File: src/rtl/lif_neuron_array_if.sv
// Bus bundle for lif_neuron_array: step/config inputs and the registered
// spike, membrane and counter outputs that feed the top-level I/O mux.
interface lif_neuron_array_if #(
    parameter int N_NEURONS = 4,
    parameter int W         = 8,
    parameter int CNT_W     = 16
);
    logic                   step_i;
    logic [N_NEURONS*W-1:0] current_i;
    logic [W-1:0]           thresh_i;
    logic                   reset_mode_i;
    logic                   cnt_clr_i;
    logic [N_NEURONS-1:0]   spike_o;
    logic [N_NEURONS*W-1:0] state_o;
    logic                   spike_any_o;
    logic [CNT_W-1:0]       spike_cnt_o;
    logic                   step_done_o;

    modport master (
        output step_i, current_i, thresh_i, reset_mode_i, cnt_clr_i,
        input  spike_o, state_o, spike_any_o, spike_cnt_o, step_done_o
    );

    modport slave (
        input  step_i, current_i, thresh_i, reset_mode_i, cnt_clr_i,
        output spike_o, state_o, spike_any_o, spike_cnt_o, step_done_o
    );
endinterface

File: src/rtl/lif_neuron_array.sv
// Array of leaky integrate-and-fire neurons updated in parallel on each time
// step, with per-neuron refractory timers and a saturating spike counter.
module lif_neuron_array #(
    parameter int N_NEURONS    = 4,
    parameter int W            = 8,
    parameter int LEAK_SHIFT   = 1,
    parameter int REFRAC_STEPS = 2,
    parameter int CNT_W        = 16
) (
    input  logic         clk,
    input  logic         rst,
    lif_neuron_array_if.slave bus
);
    localparam int RW = (REFRAC_STEPS > 0) ? $clog2(REFRAC_STEPS + 1) : 1;
    localparam int AW = ((CNT_W > 5) ? CNT_W : 5) + 1;
    localparam logic [RW-1:0] REFRAC_L = RW'(REFRAC_STEPS);

    function automatic logic [4:0] popcount(input logic [N_NEURONS-1:0] v);
        logic [4:0] c;
        c = 5'd0;
        for (int i = 0; i < N_NEURONS; i++) begin
            c = c + {4'd0, v[i]};
        end
        return c;
    endfunction

    logic [W-1:0]         state_r      [N_NEURONS];
    logic [RW-1:0]        refrac_r     [N_NEURONS];
    logic [N_NEURONS-1:0] spike_r;
    logic                 spike_any_r;
    logic [CNT_W-1:0]     cnt_r;
    logic                 step_done_r;

    logic [W-1:0]         decay_s      [N_NEURONS];
    logic [W-1:0]         drive_s      [N_NEURONS];
    logic [W:0]           sum_s        [N_NEURONS];
    logic [W-1:0]         integ_s      [N_NEURONS];
    logic [W-1:0]         state_nxt_s  [N_NEURONS];
    logic [RW-1:0]        refrac_nxt_s [N_NEURONS];
    logic [N_NEURONS-1:0] fire_s;
    logic [AW-1:0]        cnt_sum_s;
    logic [CNT_W-1:0]     cnt_nxt_s;

    // Per-neuron leak, integrate with saturation, fire decision and next state.
    always_comb begin
        fire_s = {N_NEURONS{1'b0}};
        for (int k = 0; k < N_NEURONS; k++) begin
            decay_s[k] = state_r[k] - (state_r[k] >> LEAK_SHIFT);
            if (refrac_r[k] == {RW{1'b0}}) begin
                drive_s[k] = bus.current_i[k*W +: W];
            end else begin
                drive_s[k] = {W{1'b0}};
            end
            sum_s[k] = {1'b0, decay_s[k]} + {1'b0, drive_s[k]};
            if (sum_s[k][W]) begin
                integ_s[k] = {W{1'b1}};
            end else begin
                integ_s[k] = sum_s[k][W-1:0];
            end
            fire_s[k] = (refrac_r[k] == {RW{1'b0}}) && (integ_s[k] >= bus.thresh_i);
            if (fire_s[k]) begin
                state_nxt_s[k]  = bus.reset_mode_i ? (integ_s[k] - bus.thresh_i) : {W{1'b0}};
                refrac_nxt_s[k] = REFRAC_L;
            end else if (refrac_r[k] != {RW{1'b0}}) begin
                state_nxt_s[k]  = integ_s[k];
                refrac_nxt_s[k] = refrac_r[k] - {{(RW-1){1'b0}}, 1'b1};
            end else begin
                state_nxt_s[k]  = integ_s[k];
                refrac_nxt_s[k] = refrac_r[k];
            end
        end
    end

    // Counter add uses this step's spikes so the count moves with spike_o.
    always_comb begin
        cnt_sum_s = AW'(cnt_r) + AW'(popcount(fire_s));
        if (cnt_sum_s > AW'({CNT_W{1'b1}})) begin
            cnt_nxt_s = {CNT_W{1'b1}};
        end else begin
            cnt_nxt_s = cnt_sum_s[CNT_W-1:0];
        end
    end

    // Neuron state, refractory timers and the one-cycle output pulses.
    always_ff @(posedge clk) begin
        if (rst) begin
            for (int k = 0; k < N_NEURONS; k++) begin
                state_r[k]  <= {W{1'b0}};
                refrac_r[k] <= {RW{1'b0}};
            end
            spike_r     <= {N_NEURONS{1'b0}};
            spike_any_r <= 1'b0;
            step_done_r <= 1'b0;
        end else if (bus.step_i) begin
            for (int k = 0; k < N_NEURONS; k++) begin
                state_r[k]  <= state_nxt_s[k];
                refrac_r[k] <= refrac_nxt_s[k];
            end
            spike_r     <= fire_s;
            spike_any_r <= |fire_s;
            step_done_r <= 1'b1;
        end else begin
            spike_r     <= {N_NEURONS{1'b0}};
            spike_any_r <= 1'b0;
            step_done_r <= 1'b0;
        end
    end

    // Aggregate spike counter; a clear discards spikes of the same step.
    always_ff @(posedge clk) begin
        if (rst) begin
            cnt_r <= {CNT_W{1'b0}};
        end else if (bus.cnt_clr_i) begin
            cnt_r <= {CNT_W{1'b0}};
        end else if (bus.step_i) begin
            cnt_r <= cnt_nxt_s;
        end else begin
            cnt_r <= cnt_r;
        end
    end

    for (genvar g = 0; g < N_NEURONS; g++) begin : g_state_out
        assign bus.state_o[g*W +: W] = state_r[g];
    end

    assign bus.spike_o     = spike_r;
    assign bus.spike_any_o = spike_any_r;
    assign bus.spike_cnt_o = cnt_r;
    assign bus.step_done_o = step_done_r;
endmodule
File: src/flat_wrapper.sv
// flat-port wrapper written by rule: the top's interface ports become plain ports
module lif_neuron_array_flat 
#(
    parameter int N_NEURONS    = 4,
    parameter int W            = 8,
    parameter int LEAK_SHIFT   = 1,
    parameter int REFRAC_STEPS = 2,
    parameter int CNT_W        = 16
)
  (clk, rst, bus_step_i, bus_current_i, bus_thresh_i, bus_reset_mode_i, bus_cnt_clr_i, bus_spike_o, bus_state_o, bus_spike_any_o, bus_spike_cnt_o, bus_step_done_o);
  lif_neuron_array_if #(.N_NEURONS(N_NEURONS), .W(W), .CNT_W(CNT_W)) bus_i ();
  input  logic clk;
  input  logic rst;
  input wire logic [$bits(bus_i.step_i)-1:0] bus_step_i;
  input wire logic [$bits(bus_i.current_i)-1:0] bus_current_i;
  input wire logic [$bits(bus_i.thresh_i)-1:0] bus_thresh_i;
  input wire logic [$bits(bus_i.reset_mode_i)-1:0] bus_reset_mode_i;
  input wire logic [$bits(bus_i.cnt_clr_i)-1:0] bus_cnt_clr_i;
  output wire logic [$bits(bus_i.spike_o)-1:0] bus_spike_o;
  output wire logic [$bits(bus_i.state_o)-1:0] bus_state_o;
  output wire logic [$bits(bus_i.spike_any_o)-1:0] bus_spike_any_o;
  output wire logic [$bits(bus_i.spike_cnt_o)-1:0] bus_spike_cnt_o;
  output wire logic [$bits(bus_i.step_done_o)-1:0] bus_step_done_o;
  assign bus_i.step_i = bus_step_i;
  assign bus_i.current_i = bus_current_i;
  assign bus_i.thresh_i = bus_thresh_i;
  assign bus_i.reset_mode_i = bus_reset_mode_i;
  assign bus_i.cnt_clr_i = bus_cnt_clr_i;
  assign bus_spike_o = bus_i.spike_o;
  assign bus_state_o = bus_i.state_o;
  assign bus_spike_any_o = bus_i.spike_any_o;
  assign bus_spike_cnt_o = bus_i.spike_cnt_o;
  assign bus_step_done_o = bus_i.step_done_o;
  lif_neuron_array #(.N_NEURONS(N_NEURONS), .W(W), .LEAK_SHIFT(LEAK_SHIFT), .REFRAC_STEPS(REFRAC_STEPS), .CNT_W(CNT_W)) u_core (.clk(clk), .rst(rst), .bus(bus_i));
endmodule
File: config.mk
export PLATFORM = ihp-sg13g2
export DESIGN_NAME = lif_neuron_array_flat
export DESIGN_NICKNAME = d
export VERILOG_FILES = /design/src/rtl/lif_neuron_array_if.sv /design/src/rtl/lif_neuron_array.sv /design/src/flat_wrapper.sv
export SDC_FILE = /design/constraint.sdc
export NUM_CORES = 1
export LEC_CHECK = 0
export ABC_CLOCK_PERIOD_IN_PS = 3150
export BUFFER_PORTS_ARGS = -buffer_cell sg13g2_buf_2
export CAP_MARGIN = 10
export CORE_ASPECT_RATIO = 2
export CORE_UTILIZATION = 57
export CTS_CLUSTER_SIZE = 4
export DETAILED_ROUTE_END_ITERATION = 10
export GPL_ROUTABILITY_DRIVEN = 1
export HOLD_SLACK_MARGIN = 0.06
export PLACE_DENSITY = 0.78
export SETUP_SLACK_MARGIN = 0.2
export SLEW_MARGIN = 5
export SYNTH_ARGS = -nofsm -noshare
export SYNTH_HDL_FRONTEND = slang
export SYNTH_SLANG_ARGS = --single-unit
File: constraint.sdc
create_clock -name clk -period 3.15 [get_ports clk]
set_input_delay 0.4725 -clock clk [delete_from_list [all_inputs] [get_ports clk]]
set_output_delay 0.4725 -clock clk [all_outputs]
set_load 0.05 [all_outputs]
Yosys cells after proc, flatten, opt, wreduce, memory -nomap -nowiden
Memories as Yosys holds them, arrays and structs flattened.
Cells that the tools add are included.

cells by class
  $lt $le $gt $ge = 5
  reduce and logical (&&, ||, !) cells = 15
  multiplexer cells = 38
  bitwise gates (word level) = 9
  add/subtract/negate cells = 20

operators by type and width
  kind                                                                     count
  8-bit 2-to-1 mux                                                         20
  8-bit by 8-bit adder with 9-bit output                                   4
  8-bit greater-or-equal comparator                                        4
  8-bit by 7-bit subtractor with 8-bit output                              4
  8-bit subtractor                                                         4
  2-bit 2-to-1 mux                                                         12
  16-bit by 5-bit adder with 17-bit output                                 1
  17-bit by 16-bit > comparator with 1-bit output (second input constant)  1
  16-bit 2-to-1 mux                                                        1
  5-bit by 1-bit adder with 5-bit output                                   2
  2-bit logical NOT                                                        4
  1-bit OR                                                                 8
  2-bit nonzero test                                                       4
  2-bit by 1-bit subtractor with 2-bit output (second input constant)      4
  1-bit 2-to-1 mux                                                         5
  1-bit logical AND                                                        4
  2-bit OR reduction                                                       2
  4-bit OR reduction                                                       1
  1-bit by 1-bit adder with 2-bit output                                   1
  1-bit NOT                                                                1

word-level totals
  output and inout bits = 54
  input bits = 45
  bits in writable memories = 40
  memories kept = 2
  word-level logic and storage cells = 93
  bits in registers = 22

memories
  name             depth  bits a word  rd ports  clocked after Yosys merged registers in  write ports  line                    text
  u_core.state_r   4      8            4         0                                        4            lif_neuron_array.sv:27  logic [W-1:0] state_r [N_NEURONS];
  u_core.refrac_r  4      2            4         0                                        4            lif_neuron_array.sv:28  logic [RW-1:0] refrac_r [N_NEURONS];

Logic depth before layout (Yosys ltp)
Gate-level depths: netlist of run 1.
An unclocked memory read counts as a cell.

  word-level depth = 13
  gate-level depth with buffers = 24

Least setup slack after synthesis of run 1
Ideal clock, no wire load.

  kind = in2reg
  from = in bus_current_i[24]
  to = reg u_core.cnt_r[6], in the netlist u_core.bus.spike_cnt_o[6]
  setup slack = 0.002 ns
  data arrival time = 3.009 ns
  stages on the path = 21
  cell sequence = buf_2 -> a21oi_1 -> nor3_2 -> nand3_1 -> a221oi_1 -> nand3_1 -> a221oi_1 -> a22oi_1 -> a22oi_1 -> buf_2 -> nand4_1 -> and4_1 -> o21ai_1 -> buf_8 -> nor2_1 -> a21oi_1 -> and4_1 -> buf_8 -> buf_16 -> nand4_1 -> a221oi_1

on the way
  word-level cells in the longest chain between the ends = 9

ends and longest elaborated chain
  item                                             line                     text
  start: declaration                               flat_wrapper.sv:15       input wire logic [$bits(bus_i.current_i)-1:0] bus_current_i;
  8-bit 2-to-1 mux *                               lif_neuron_array.sv:49   if (refrac_r[k] == {RW{1'b0}}) begin
  8-bit by 8-bit adder with 9-bit output *         lif_neuron_array.sv:54   sum_s[k] = {1'b0, decay_s[k]} + {1'b0, drive_s[k]};
  8-bit 2-to-1 mux *                               lif_neuron_array.sv:55   if (sum_s[k][W]) begin
  8-bit greater-or-equal comparator *              lif_neuron_array.sv:60   fire_s[k] = (refrac_r[k] == {RW{1'b0}}) && (integ_s[k] >= bus.thresh_i);
  1-bit logical AND *                              lif_neuron_array.sv:60
  5-bit by 1-bit adder with 5-bit output *         lif_neuron_array.sv:22   c = c + {4'd0, v[i]};
  16-bit by 5-bit adder with 17-bit output *       lif_neuron_array.sv:76   cnt_sum_s = AW'(cnt_r) + AW'(popcount(fire_s));
  17-bit by 16-bit > comparator with 1-bit output  lif_neuron_array.sv:77   if (cnt_sum_s > AW'({CNT_W{1'b1}})) begin
  16-bit 2-to-1 mux *                              lif_neuron_array.sv:77
  end signal: assignment                           lif_neuron_array.sv:112  cnt_r <= {CNT_W{1'b0}};
  end signal: assignment                           lif_neuron_array.sv:114  cnt_r <= {CNT_W{1'b0}};
  end signal: assignment                           lif_neuron_array.sv:116  cnt_r <= cnt_nxt_s;
  end: declaration                                 lif_neuron_array.sv:31   logic [CNT_W-1:0] cnt_r;

Every way passes the cells marked *; elsewhere a longest branch is shown, timed or not.
A chain may end at the register's enable or synchronous reset.

==> results of run 1 <==
-- area by class of cell --
type / count / area, sq um
multi-input cells: 1103 / 11600
clock inverters: 2 / 10.9
flip-flops and latches: 62 / 3070
fillers: 1341 / 7330
repair buffers: 462 / 3970
inverters: 82 / 454
clock buffers: 29 / 836
tie cells: 62 / 450
-- registers in the layout, indices dropped and copies added (netlist names) --
| name | cells |
|---|---|
| u_core.bus.spike_any_o | 1 |
| u_core.bus.spike_o | 4 |
| u_core.refrac_r | 8 |
| u_core.state_r | 32 |
| u_core.bus.step_done_o | 1 |
| u_core.bus.spike_cnt_o | 16 |
-- cells in the mapped netlist, types with 33 or more instances --
master,number
nor3_1,44
a21oi_1,99
xnor2_1,75
buf_1,88
o21ai_1,117
nand3_1,66
and2_1,58
a22oi_1,43
inv_1,80
a221oi_1,53
nand2_1,127
nor2_1,124
a21o_1,33
dfrbpq_1,62
nand4_1,48
-- through the flow --
step,std cells,cell area [sq um],worst slack (ps),total power [uW]
3_5_place_dp,1643,17900,-188,5260
3_3_place_gp,1643,17900,-51.3,5170
4_1_cts,1696,19000,144,6510
6_report,1802,20300,-20.5,7140
2_1_floorplan,1443,16600,118,4400
5_1_grt,1802,20300,-220,7570
-- power by group --
| group | internal [uW] | switching, uW |
|---|---|---|
| Combinational | 1980 | 2590 |
| Sequential | 1310 | 130 |
| Clock | 804 | 331 |
-- cell families (layout without fill, tap and decap cells) --
| kind of cell | Yosys count | in the layout | synth area share [%] |
|---|---|---|---|
| other | 1 | 62 | 0.0453 |
| buffers and inverters | 216 | 575 | 10.7 |
| DFF | 62 | 62 | 19.0 |
| muxes | 26 | 26 | 2.95 |
| xor gates and xnor gates | 80 | 80 | 7.25 |
| and+or+nand+nor | 650 | 650 | 37.3 |
| AOI/OAI and AO/OA | 347 | 347 | 22.8 |
-- timing repair --
| item | in CTS | in global routing |
|---|---|---|
| pin swaps | 29 | 75 |
| setup buffers | 22 | 106 |
| gates cloned | 0 | 0 |
| gates resized for setup | 25 | 113 |
| endpoints found under the setup margin | 29 | 45 |
-- worst min-delay path, delay by kind of cell (launching register included) --
| kind | cells | cell delay [ps] |
|---|---|---|
| flip-flops | 1 | 180 |
| buffers and inverters | 1 | 40 |
| AO/OA/AOI/OAI | 1 | 50 |
-- worst min path at each step --
| stage | endpoint | slack (ps) | startpoint | depth (start not counted) |
|---|---|---|---|---|
| after floorplan | u_core.refrac_r[3][1]$_SDFFCE_PN0P_ | 300 | u_core.refrac_r[3][1]$_SDFFCE_PN0P_ | 2 |
| after global placement | u_core.state_r[2][3]$_SDFFCE_PN0P_ | 300 | u_core.state_r[2][3]$_SDFFCE_PN0P_ | 2 |
| after detailed placement | u_core.bus.spike_cnt_o[9]$_SDFFE_PP0P_ | 310 | u_core.bus.spike_cnt_o[9]$_SDFFE_PP0P_ | 2 |
| after CTS | u_core.bus.spike_cnt_o[9]$_SDFFE_PP0P_ | 310 | u_core.bus.spike_cnt_o[9]$_SDFFE_PP0P_ | 2 |
| after global routing | u_core.bus.spike_cnt_o[9]$_SDFFE_PP0P_ | 350 | u_core.bus.spike_cnt_o[9]$_SDFFE_PP0P_ | 2 |
| final | u_core.bus.spike_cnt_o[9]$_SDFFE_PP0P_ | 310 | u_core.bus.spike_cnt_o[9]$_SDFFE_PP0P_ | 2 |
-- per-layer routing --
layer   up-vias  share of wire (%)  global-route usage (%)
Metal1     5695                  -                       -
Metal5        -                  0                       0
Metal2     5324                 52                    37.7
Metal4        0                 13                    1.34
Metal3      823                 35                    15.8
==> impl_metrics.yaml, run 1 <==
timing:
  skew_ps: 5.02
  period_minus_slack_ps: 3170
  finalHoldViolations: 0
  fin_tns_setup_ps: -37.6
  rsz0062_at_grt: "true"
  setup_ws_ps: -20.5
  holdWs_ps: 309
  timing.fmax_mhz: 315
  min_period_over_period_pct: 101
  tightest_slew_ps: 579
  max_slew_margin_pct: 76.9
  slew_violations: 0
  setup_viol: 2
  drv_fanout: 1
layout:
  final_common_cell: "buf_1"
  n_antenna_cell: 0
  final_cell_mix: "buf_1, buf_2, nand2_1"
  area_growth_pct: 27.1
  fin_util_pct: 73.5
  num-nets-final: 1835
  drive_above_1_share_pct: 16.4
setup_path:
  worstPathCellList: "or2_2 -> nor3_2 -> buf_1 -> a221oi_1 -> o21ai_1 -> buf_2 -> nand3_1 -> a221oi_1 -> a221oi_1 -> buf_2 -> nor4_2 -> a21oi_1 -> and4_1 -> o21ai_1 -> buf_2 -> and2_2 -> nand3_1 -> nand3_1 -> buf_4 -> buf_1 -> nand4_1 -> nand3_1"
  crit_path_max_incr_delay_ps: 230
  slowest_stage: "a221oi_1"
  worst_path_most_repeated_cell: "nand3_1"
  reg2reg_slack_ps: -20
  rr_worst_depth: 22
  cp.required_ps: 3320
  cp-start-kind: "flop"
  crit_buf_inv: 6
  endpoint: "u_core.bus.spike_cnt_o[1]$_SDFFE_PP0P_"
  end_kind: "flop"
  worst-endpoint-arrival_ps: 3340
  critPathKind: "reg -> reg"
  startpoint: "u_core.refrac_r[3][1]$_SDFFCE_PN0P_"
  r2r_start: "u_core.refrac_r[3][1]$_SDFFCE_PN0P_"
  crit_cells: 22
  timing.rr.end: "u_core.bus.spike_cnt_o[1]$_SDFFE_PP0P_"
  crit_family: "simple AND/OR/NAND/NOR gates"
  crit_fanout: 8
route:
  first_pass_iters: 5
  metal2_length_microns: 22700
  dr_wl_metal4_microns: 5520
  drcViolationCount: 0
  wl_microns: 43600
  drtIter0Drc: 1132
  vias: 11800
  vias_per_cell: 6.57
  wl_per_cell_microns: 24.2
  metal3_length_microns: 15300
  ant_nets: 0
yosys:
  synth_top_area_share_pct: 19.0
  yosysSeqAreaShare_pct: 19.0
  synth.ff_latch_count: 62
  netlist.top_cell.by_area: "dfrbpq_1"
  ys_types: 40
  synth-main-ff-cell: "dfrbpq_1"
  yosysWarnings: 1
  syn-instance-count: 1382
  avgSynthCellArea_sq_um: 11.6
  synth_area_leaders: "dfrbpq_1, xnor2_1, o21ai_1"
  synth_area_sq_um: 16000
grt:
  grt_pass1_wl_microns: 63400
  grt_pass1_vias: 9915
  antenna_found_initial: 0
  grt_max_degree: 17
  grt_overflow: 0
  grt_usage_pct: 13.0
floorplan:
  dieArea_sq_um: 41800
  ioPinCount: 99
  core_area_sq_um: 27700
  start_util_pct: 57.8
  die_y_microns: 272
  taps: 0
  placement_rows: 62
  die_w_microns: 154
placement:
  gp_congestion: 0.521
  dp_hpwl_microns: 32400
  portBuffers: 98
clock_network:
  ctsLongestPathBuffers: 2
  cts.htree.levels: 4
  cts_buffers: 17
  hold_buffers: 0
  cts_tree: "done"
  numClockSinks: 62
  clk_latency_ps: 300
  clk_transition_reported_paths_ps: 30
  clock-root-buffer: "buf_8"
power_and_ir_drop:
  cellPowerDensity_nw_per_um2: 351
  ir_drop_v: 0.00632
  p_leak_uw: 0.587
outcome:
  status: "finished, violations left"
  violations: "max-fanout violations, negative setup slack"
hold_path:
  worst_hold_path_type: "reg -> reg"
job:
  drv_cap: 0
(Power assumes the default switching activity.)
==> run 2, diff against run 1 <==
Settings changed: PLACE_DENSITY 0.78 to 0.81.
==> run 2 against run 1 <==
  * The flow still finishes with violations (max-fanout violations, negative setup slack)
  * Non-clock buffer count decreased by 41
  * Sequential power hardly changed
  * First-iteration DRC count shrank 0.71%
  * Count of clock-buffer cells in the layout grew 1
  * Critical path depth grew 1
  * Core utilization down 0.98 points
  * Global-route usage up 0.50 points
  * Critical path type unchanged
  * Largest cell class unchanged
  * Highest routed layer is now Metal5
==> impl_metrics.yaml, run 2 (synthesis results as in run 1) <==
outcome:
  status: "finished, violations left"
  violations: "max-fanout violations, negative setup slack"
setup_path:
  cp-start-kind: "flop"
  end_kind: "flop"
  endpoint: "u_core.bus.spike_cnt_o[14]$_SDFFE_PP0P_"
  worst-endpoint-arrival_ps: 3490
  rr_worst_depth: 23
  critPathKind: "reg -> reg"
  timing.rr.end: "u_core.bus.spike_cnt_o[14]$_SDFFE_PP0P_"
  r2r_start: "u_core.state_r[2][2]$_SDFFCE_PN0P_"
  crit_fanout: 8
  cp.required_ps: 3330
  reg2reg_slack_ps: -160
  startpoint: "u_core.state_r[2][2]$_SDFFCE_PN0P_"
grt:
  grt_overflow: 0
  grt_pass1_wl_microns: 65900
  grt_max_degree: 17
  grt_usage_pct: 13.5
  antenna_found_initial: 0
  grt_pass1_vias: 10200
layout:
  seqCellArea_sq_um: 3070
  fillers: 1382
  area_growth_pct: 25.4
  largest_reg_flops: 32
  n_antenna_cell: 0
  final_cell_mix: "buf_1, buf_2, nand2_1"
  num-nets-final: 1794
  drive_above_1_share_pct: 16.2
  final_common_cell: "buf_1"
  multi_input_area_sq_um: 11500
  largest_register: "u_core.state_r"
route:
  metal2_length_microns: 22000
  wl_microns: 44000
  drtIter0Drc: 1124
  ant_nets: 0
  vias: 12000
  wl_per_cell_microns: 25.0
  top_layer: "Metal5"
  metal3_length_microns: 15100
  dr_wl_metal4_microns: 6770
  vias_per_cell: 6.82
  drcViolationCount: 0
  first_pass_iters: 5
floorplan:
  taps: 0
  placement_rows: 62
  ioPinCount: 99
  start_util_pct: 57.8
  core_area_sq_um: 27700
  die_w_microns: 154
  die_y_microns: 272
  dieArea_sq_um: 41800
hold_path:
  worst_hold_path_type: "reg -> reg"
timing:
  finalHoldViolations: 0
  drv_fanout: 1
  holdWs_ps: 318
  slew_violations: 0
  rsz0062_at_grt: "true"
  max_slew_margin_pct: 83.9
  period_minus_slack_ps: 3310
  setup_ws_ps: -161
  tightest_slew_ps: 404
  min_period_over_period_pct: 105
  setup_viol: 16
  skew_ps: 8.34
  timing.fmax_mhz: 302
power_and_ir_drop:
  cellPowerDensity_nw_per_um2: 357
  power_uw: 7160
  ir_drop_v: 0.00827
  p_leak_uw: 0.597
clock_network:
  cts.htree.levels: 4
  hold_buffers: 0
  ctsLongestPathBuffers: 2
  clk_transition_reported_paths_ps: 30
  cts_buffers: 17
  cts_tree: "done"
  numClockSinks: 62
  clk_latency_ps: 300
  clock-root-buffer: "buf_8"
placement:
  dp_hpwl_microns: 32700
  gp_congestion: 0.516
  portBuffers: 98
  dp_slack_ps: -250
job:
  drv_cap: 0
-- run 2: final cells by class --
cell class              instances  share of cell area [%]
clock buffers                  30                    4.20
clock inverters                 2                  0.0542
inverters                      82                    2.26
multi-input cells            1103                    57.5
flip-flops and latches         62                    15.3
tie cells                      62                    2.24
repair buffers                421                    18.4
-- run 2: worst max-delay path: stages, from the launching register on --
cell      delay, ps
dfrbpq_2        240
buf_1            90
and3_1          180
buf_1           120
a21oi_1          70
a221oi_1         90
buf_2           130
and2_1           90
a221oi_1         80
buf_2           130
nor3_1          140
a221oi_1         90
a221oi_1        210
a22oi_1         100
o21ai_1         170
buf_1           130
nand3_1         160
a221oi_1        250
o21ai_1         140
nand3_1         120
buf_4           140
buf_8            70
nand3_1         100
mux2_1          150
-- run 2: metal layers --
layer,global-route usage [%],up-vias
Metal1,-,5618
Metal5,0,-
Metal2,39.7,5356
Metal3,15.5,1027
Metal4,2.05,10
-- run 2: where the power goes --
part | switching, uW | internal, uW | total, uW
clock network | 351 | 808 | 1160
registers | 145 | 1310 | 1450
logic | 2570 | 1980 | 4550
total | 3060 | 4100 | 7160
-- run 2: how the worst min path moves through the flow --
stage                                                       from                                endpoint  slack [ps]  cells past startpoint
after floorplan              u_core.refrac_r[3][1]$_SDFFCE_PN0P_     u_core.refrac_r[3][1]$_SDFFCE_PN0P_         300                      2
after global placement    u_core.bus.spike_cnt_o[9]$_SDFFE_PP0P_  u_core.bus.spike_cnt_o[9]$_SDFFE_PP0P_         300                      2
after detailed placement  u_core.bus.spike_cnt_o[7]$_SDFFE_PP0P_  u_core.bus.spike_cnt_o[7]$_SDFFE_PP0P_         310                      2
after CTS                 u_core.bus.spike_cnt_o[7]$_SDFFE_PP0P_  u_core.bus.spike_cnt_o[7]$_SDFFE_PP0P_         320                      2
after global routing      u_core.bus.spike_cnt_o[9]$_SDFFE_PP0P_  u_core.bus.spike_cnt_o[9]$_SDFFE_PP0P_         350                      2
final                     u_core.bus.spike_cnt_o[7]$_SDFFE_PP0P_  u_core.bus.spike_cnt_o[7]$_SDFFE_PP0P_         320                      2
-- run 2: repair_timing --
| item | in CTS | in global routing |
|---|---|---|
| gates resized for setup | 44 | 86 |
| setup endpoints to repair | 28 | 46 |
| cloned | 0 | 0 |
| pin swaps | 44 | 74 |
| setup buffers | 47 | 41 |
-- run 2: per-stage QoR --
step	util (%)	setup TNS (ps)	instance area, sq um	std cells
2_1_floorplan	-	0	16600	1443
3_3_place_gp	64.8	-723	17900	1642
3_5_place_dp	64.8	-3120	17900	1642
4_1_cts	69.9	0	19300	1721
5_1_grt	72.5	-5390	20100	1762
6_report	72.5	-1690	20100	1762
